--- config.mk ---
export PLATFORM = asap7
export DESIGN_NAME = id_stage
export DESIGN_NICKNAME = d
export VERILOG_FILES = /design/src/rtl/id_stage.sv
export SDC_FILE = /design/constraint.sdc
export NUM_CORES = 2
export LEC_CHECK = 0
export BUFFER_PORTS_ARGS = -buffer_cell BUFx2_ASAP7_75t_R
export CELL_PAD_IN_SITES_DETAIL_PLACEMENT = 1
export CELL_PAD_IN_SITES_GLOBAL_PLACEMENT = 2
export CORE_ASPECT_RATIO = 1.25
export CORE_UTILIZATION = 40
export CORNER = BC
export CTS_CLUSTER_DIAMETER = 15
export DETAILED_ROUTE_END_ITERATION = 10
export GPL_ROUTABILITY_DRIVEN = 0
export MAX_ROUTING_LAYER = M5
export PLACE_DENSITY = 0.81
export RECOVER_POWER = 100
export SLEW_MARGIN = 30
export SYNTH_ARGS = -nofsm -noshare
export SYNTH_HDL_FRONTEND = slang
export SYNTH_SLANG_ARGS = --single-unit
export TNS_END_PERCENT = 10
--- constraint.sdc ---
# times in ps, capacitances in fF
create_clock -name clk -period 6290 [get_ports clk]
set_input_delay 629 -clock clk [delete_from_list [all_inputs] [get_ports clk]]
set_output_delay 629 -clock clk [all_outputs]
set_load 1 [all_outputs]
--- src/rtl/id_stage.sv ---
// id_stage: IF/ID register, 64x32 register file with writeback bypass,
// control decode and load-use hazard detection feeding the ID/EX register.
module id_stage (
    input  logic        clk,
    input  logic        rst,
    input  logic [31:0] instrIn,
    input  logic [31:0] pcIn,
    input  logic        flush,
    input  logic        exMemRead,
    input  logic [5:0]  exRd,
    input  logic        wbRegWrt,
    input  logic [5:0]  wbRd,
    input  logic [31:0] wbData,
    output logic        stall,
    output logic        RegWrtOut,
    output logic        memToRegOut,
    output logic        PCtoRegOut,
    output logic        BranchNOut,
    output logic        BranchZOut,
    output logic        JumpOut,
    output logic        JumpMemOut,
    output logic        memReadOut,
    output logic        memWriteOut,
    output logic        immeOut,
    output logic [1:0]  ALUopOut,
    output logic [31:0] XrsOut,
    output logic [31:0] XrtOut,
    output logic [31:0] Yout,
    output logic [31:0] PC_YOut,
    output logic [5:0]  rdOut
);
    logic [31:0] if_instr_q, if_instr_d, if_pc_q, if_pc_d;
    logic [31:0] rf_q [64];
    logic [3:0]  op;
    logic [5:0]  rs, rt;
    logic [11:0] ctl;
    logic        rs_used, rt_used;

    assign op = if_instr_q[31:28];
    assign rs = if_instr_q[21:16];
    assign rt = if_instr_q[15:10];

    // ctl = {RegWrt, memToReg, PCtoReg, BranchN, BranchZ, Jump, JumpMem, memRead, memWrite, imme, ALUop}
    always_comb begin
        ctl     = '0;
        rs_used = 1'b0;
        rt_used = 1'b0;
        case (op)
            4'b1111: ctl = 12'hA00;
            4'b1110: begin ctl = 12'hC13; rs_used = 1'b1; end
            4'b0011: begin ctl = 12'h00B; rs_used = 1'b1; rt_used = 1'b1; end
            4'b0100: begin ctl = 12'h800; rs_used = 1'b1; rt_used = 1'b1; end
            4'b0101: begin ctl = 12'h804; rs_used = 1'b1; end
            4'b0110: begin ctl = 12'h802; rs_used = 1'b1; end
            4'b0111: begin ctl = 12'h801; rs_used = 1'b1; rt_used = 1'b1; end
            4'b1000: begin ctl = 12'h040; rs_used = 1'b1; end
            4'b1001: begin ctl = 12'h080; rs_used = 1'b1; end
            4'b1010: begin ctl = 12'h030; rs_used = 1'b1; end
            4'b1011: begin ctl = 12'h100; rs_used = 1'b1; end
            default: ctl = '0;
        endcase
    end

    assign stall = exMemRead && ((exRd == rs && rs_used) || (exRd == rt && rt_used));

    // A stalled instruction leaves a bubble: controls cleared, data left intact.
    assign {RegWrtOut, memToRegOut, PCtoRegOut, BranchNOut, BranchZOut, JumpOut,
            JumpMemOut, memReadOut, memWriteOut, immeOut, ALUopOut} = stall ? 12'h000 : ctl;

    assign XrsOut  = (wbRegWrt && wbRd == rs) ? wbData : rf_q[rs];
    assign XrtOut  = (wbRegWrt && wbRd == rt) ? wbData : rf_q[rt];
    assign Yout    = {{16{if_instr_q[15]}}, if_instr_q[15:0]};
    assign PC_YOut = if_pc_q + Yout;
    assign rdOut   = if_instr_q[27:22];

    assign if_instr_d = flush ? 32'h0 : stall ? if_instr_q : instrIn;
    assign if_pc_d    = flush ? 32'h0 : stall ? if_pc_q : pcIn;

    always_ff @(posedge clk or posedge rst) begin
        if (rst) begin
            if_instr_q <= '0;
            if_pc_q    <= '0;
        end else begin
            if_instr_q <= if_instr_d;
            if_pc_q    <= if_pc_d;
        end
    end

    always_ff @(posedge clk or posedge rst) begin
        if (rst) begin
            for (int i = 0; i < 64; i++) rf_q[i] <= '0;
        end else if (wbRegWrt) begin
            rf_q[wbRd] <= wbData;
        end
    end
endmodule

==> qor.csv <==
stage,metric,value,unit
grt,grt_max_degree,122,
run,maxCapViolCount,17,
setup_path,path_buf_inv,4,
power_and_ir_drop,powerDensity,764,nW/um^2
cells_and_area,final_layout_size_suffix_gt1_share,31.2,%
power_and_ir_drop,peakVddDrop,0.431,mV
setup_path,critPathMaxStageDelay,144,ps
cells_and_area,utilization,42.4,%
routing,dr.pass1.iters,5,
sta,drv_slew,924,
routing,antenna_left,0,
cells_and_area,mostFrequentLayoutCell,NAND2x1,
setup_path,crit_path_start,wbRegWrt,
cts,root_buffer,BUFx16f,
logic_synthesis,avgSynthCellArea,0.127,um^2
logic_synthesis,synth-compound-area-share,30.2,%
grt,overflow,0,
sta,period_minus_slack,1716,ps
routing,vias,176000,
setup_path,critical-path-slowest-cell,NAND2x1,
logic_synthesis,ys_warn_count,1,
sta,hold_viol_final,0,
sta,slew_headroom,-49.0,%
logic_synthesis,synth_xor_area_share,0.693,%
cells_and_area,final_cell_mix,"NAND2x1, OA21x2, DFFASRHQNx1, TIEHIx1, OA211x2",
sta,finalSetupTns,0,ps
hold_path,min_from,rf_q[936]$_DFFE_PP0P_,
logic_synthesis,yosysSeqAreaShare,39.3,%
sta,period_share,27.3,%
logic_synthesis,syn_inst,16000,
outcome,violations,"max-capacitance violations, max-slew violations",
cts,htree_levels,3,
sta,setup_violations,0,
cells_and_area,design_area,2150,um^2
routing,routedWlPerCell,4.43,um
cts,cts_buffers,119,
setup_path,arrival,1087,ps
routing,detail_route.iter0.violations,4946,
sta,timing_worst_slew_pin_value,477,ps
floorplan,rows,295,
setup_path,critical_path.most_common_cell,BUFx2,
logic_synthesis,synth_comb_area_leader,compound AO/OA/AOI/OAI gates,
logic_synthesis,synth_ff_type,DFFASRHQNx1,
logic_synthesis,synth-simple-area-share,20.5,%
routing,vias_per_cell,9.70,
logic_synthesis,yosys.area_share.adder,0.0809,%
cts,cts-resized-gates,0,
setup_path,reg2reg_from,if_instr_q[12]$_DFFE_PP0P_,
floorplan,core_area,5080,um^2
placed_design,dp.final_hpwl,46700,um
routing,wl,80300,um
setup_path,critical_path_class,in2out,
setup_path,crit_path_cell_trace,BUFx2 -> INVx1 -> OR4x1 -> OR4x1 -> BUFx2 -> NAND2x1 -> AO21x1 -> OA211x2 -> BUFx2,
cts,cts_tree,built,
cells_and_area,num_antenna_cells,0,
logic_synthesis,yosys_register_bits,2112,
setup_path,start_kind,input port,
cells_and_area,nets,17300,
placed_design,place_area,2090,um^2
setup_path,cp-end-kind,output pin,
sta,max_freq,583,MHz
placed_design,port_buffers,259,
setup_path,crit_family,simple AND/OR/NAND/NOR gates,
logic_synthesis,async_reset_ff_share,100,%
cts,cts_setup_buffers,0,
outcome,outcome,"complete, but fails checks",
hold_path,hold_class,reg2reg,
power_and_ir_drop,p_leak,1.19,uW
routing,drcViolationCount,0,
floorplan,die_x,65.8,um
cts,clkLatencyLatePin,109,ps
setup_path,worstPathRequired,5661,ps
floorplan,initial_core_util,40.1,%
cts,hold_buffers,0,
floorplan,io_pins,260,
sta,finalClockSkew,9.05,ps
sta,rsz0062_at_grt,false,
cts,clkTransAtPathRegs,14,ps
cells_and_area,area_growth,5.79,%
cts,cts_buffer_depth,4,
grt,gr-usage-all-layers,22.3,%
setup_path,cp_max_fo,38,
floorplan,die_y,81.8,um
logic_synthesis,synth.distinct_cells,40,
cts,clock_sinks,2112,
grt,grt_pass1_wl,108000,um
floorplan,fp.dieArea,5380,um^2
grt,grt_pass1_vias,143000,
logic_synthesis,synth_area,2040,um^2
## worst register-to-register path, delay by kind of cell, from the launching register on
family,cells,stage delay [ps]
buffers and inverters,5,301
flip-flops,1,99
AO/OA/AOI/OAI,3,66
XOR/XNOR,1,47
AND/OR/NAND/NOR,2,26
## state kept, by name, indices dropped and copies added, names as in the netlist
| signal | flops |
|---|---|
| rf_q | 2048 |
| if_instr_q | 32 |
| if_pc_q | 32 |
## worst paths after layout
| kind | to | cells after the start | slack (ps) |
|---|---|---|---|
| max | XrsOut[29] | 9 | 4574 |
| min | rf_q[936]$_DFFE_PP0P_ | 1 | 44 |
| max reg2reg | if_pc_q[2]$_DFFE_PP0P_ | 11 | 5733 |
| min reg2reg | rf_q[936]$_DFFE_PP0P_ | 1 | 44 |
| max in group asynchronous | rf_q[546]$_DFFE_PP0P_ | 7 | 5051 |
| min in group asynchronous | rf_q[1310]$_DFFE_PP0P_ | 2 | 595 |
## through the flow
step | power, uW | std cells | setup slack (ps) | hold WS, ps
2_1_floorplan | 1160 | 18100 | 1560 | 41.3
3_3_place_gp | 1140 | 17800 | 4649 | 44.3
3_5_place_dp | 1140 | 17800 | 4654 | 44.5
4_1_cts | 1630 | 18100 | 4650 | 44.8
5_1_grt | 1680 | 18100 | 4593 | 45.6
6_report | 1650 | 18100 | 4574 | 44.3
## report_power, final
group / switching, uW / internal, uW / total [uW]
clock network: 202 / 299 / 501
registers: 65.5 / 545 / 610
logic: 253 / 281 / 534
## kinds of logic after synthesis
family	Yosys count
AOI/OAI and AO/OA	5939
and+or+nand+nor	4753
buffers and inverters	3096
DFF	2112
xor gates and xnor gates	88
adders and majority gates	12
other	1
## per-layer routing
metal | GRT usage, % | up-vias | wire (um)
M1 | - | 55000 | -
M2 | 40.5 | 105000 | 27000
M3 | 37.3 | 15400 | 41000
M4 | 3.69 | 731 | 11300
M5 | 1.36 | 0 | 1040
M6 | - | 0 | 0
M7 | - | - | 0
## area by class of cell
class | count | area (um^2)
inverters | 1322 | 58.1
multi-input cells | 10800 | 1050
well taps | 887 | 25.9
tie cells | 2112 | 92.4
flip-flops and latches | 2112 | 801
repair buffers | 678 | 63.8
clock buffers | 181 | 62.2
clock inverters | 38 | 3.85
fillers | 32400 | 2920
## synthesized netlist by cell type (2+ instances only)
| cell | instances | share of area, % |
|---|---|---|
| AO21x1 | 1641 | 7.0 |
| BUFx6f | 2 | 0.014 |
| BUFx3 | 74 | 0.32 |
| OA22x2 | 2 | 0.014 |
| XNOR2x2 | 45 | 0.35 |
| NOR2x1 | 127 | 0.55 |
| AO32x1 | 5 | 0.029 |
| BUFx2 | 1695 | 6.1 |
| OA211x2 | 2103 | 12 |
| NAND3x1 | 2 | 0.016 |
| OA21x2 | 2154 | 11 |
| AO31x2 | 4 | 0.046 |
| AND5x1 | 4 | 0.023 |
| OAI21x1 | 10 | 0.057 |
| BUFx4f | 3 | 0.017 |
| AND2x2 | 55 | 0.24 |
| AO22x1 | 2 | 0.013 |
| AOI21x1 | 3 | 0.017 |
| AND3x1 | 397 | 1.7 |
| INVx1 | 1321 | 2.8 |
| OR5x1 | 5 | 0.029 |
| AO211x2 | 2 | 0.023 |
| OA222x2 | 6 | 0.052 |
| AO221x1 | 4 | 0.029 |
| OR4x1 | 28 | 0.14 |
| DFFASRHQNx1 | 2112 | 39 |
| MAJx2 | 11 | 0.071 |
| AND4x1 | 23 | 0.12 |
| XOR2x2 | 43 | 0.34 |
| OR2x2 | 31 | 0.13 |
| NAND2x1 | 2911 | 13 |
| OR3x1 | 1168 | 5.0 |
(Power assumes the default switching activity.)
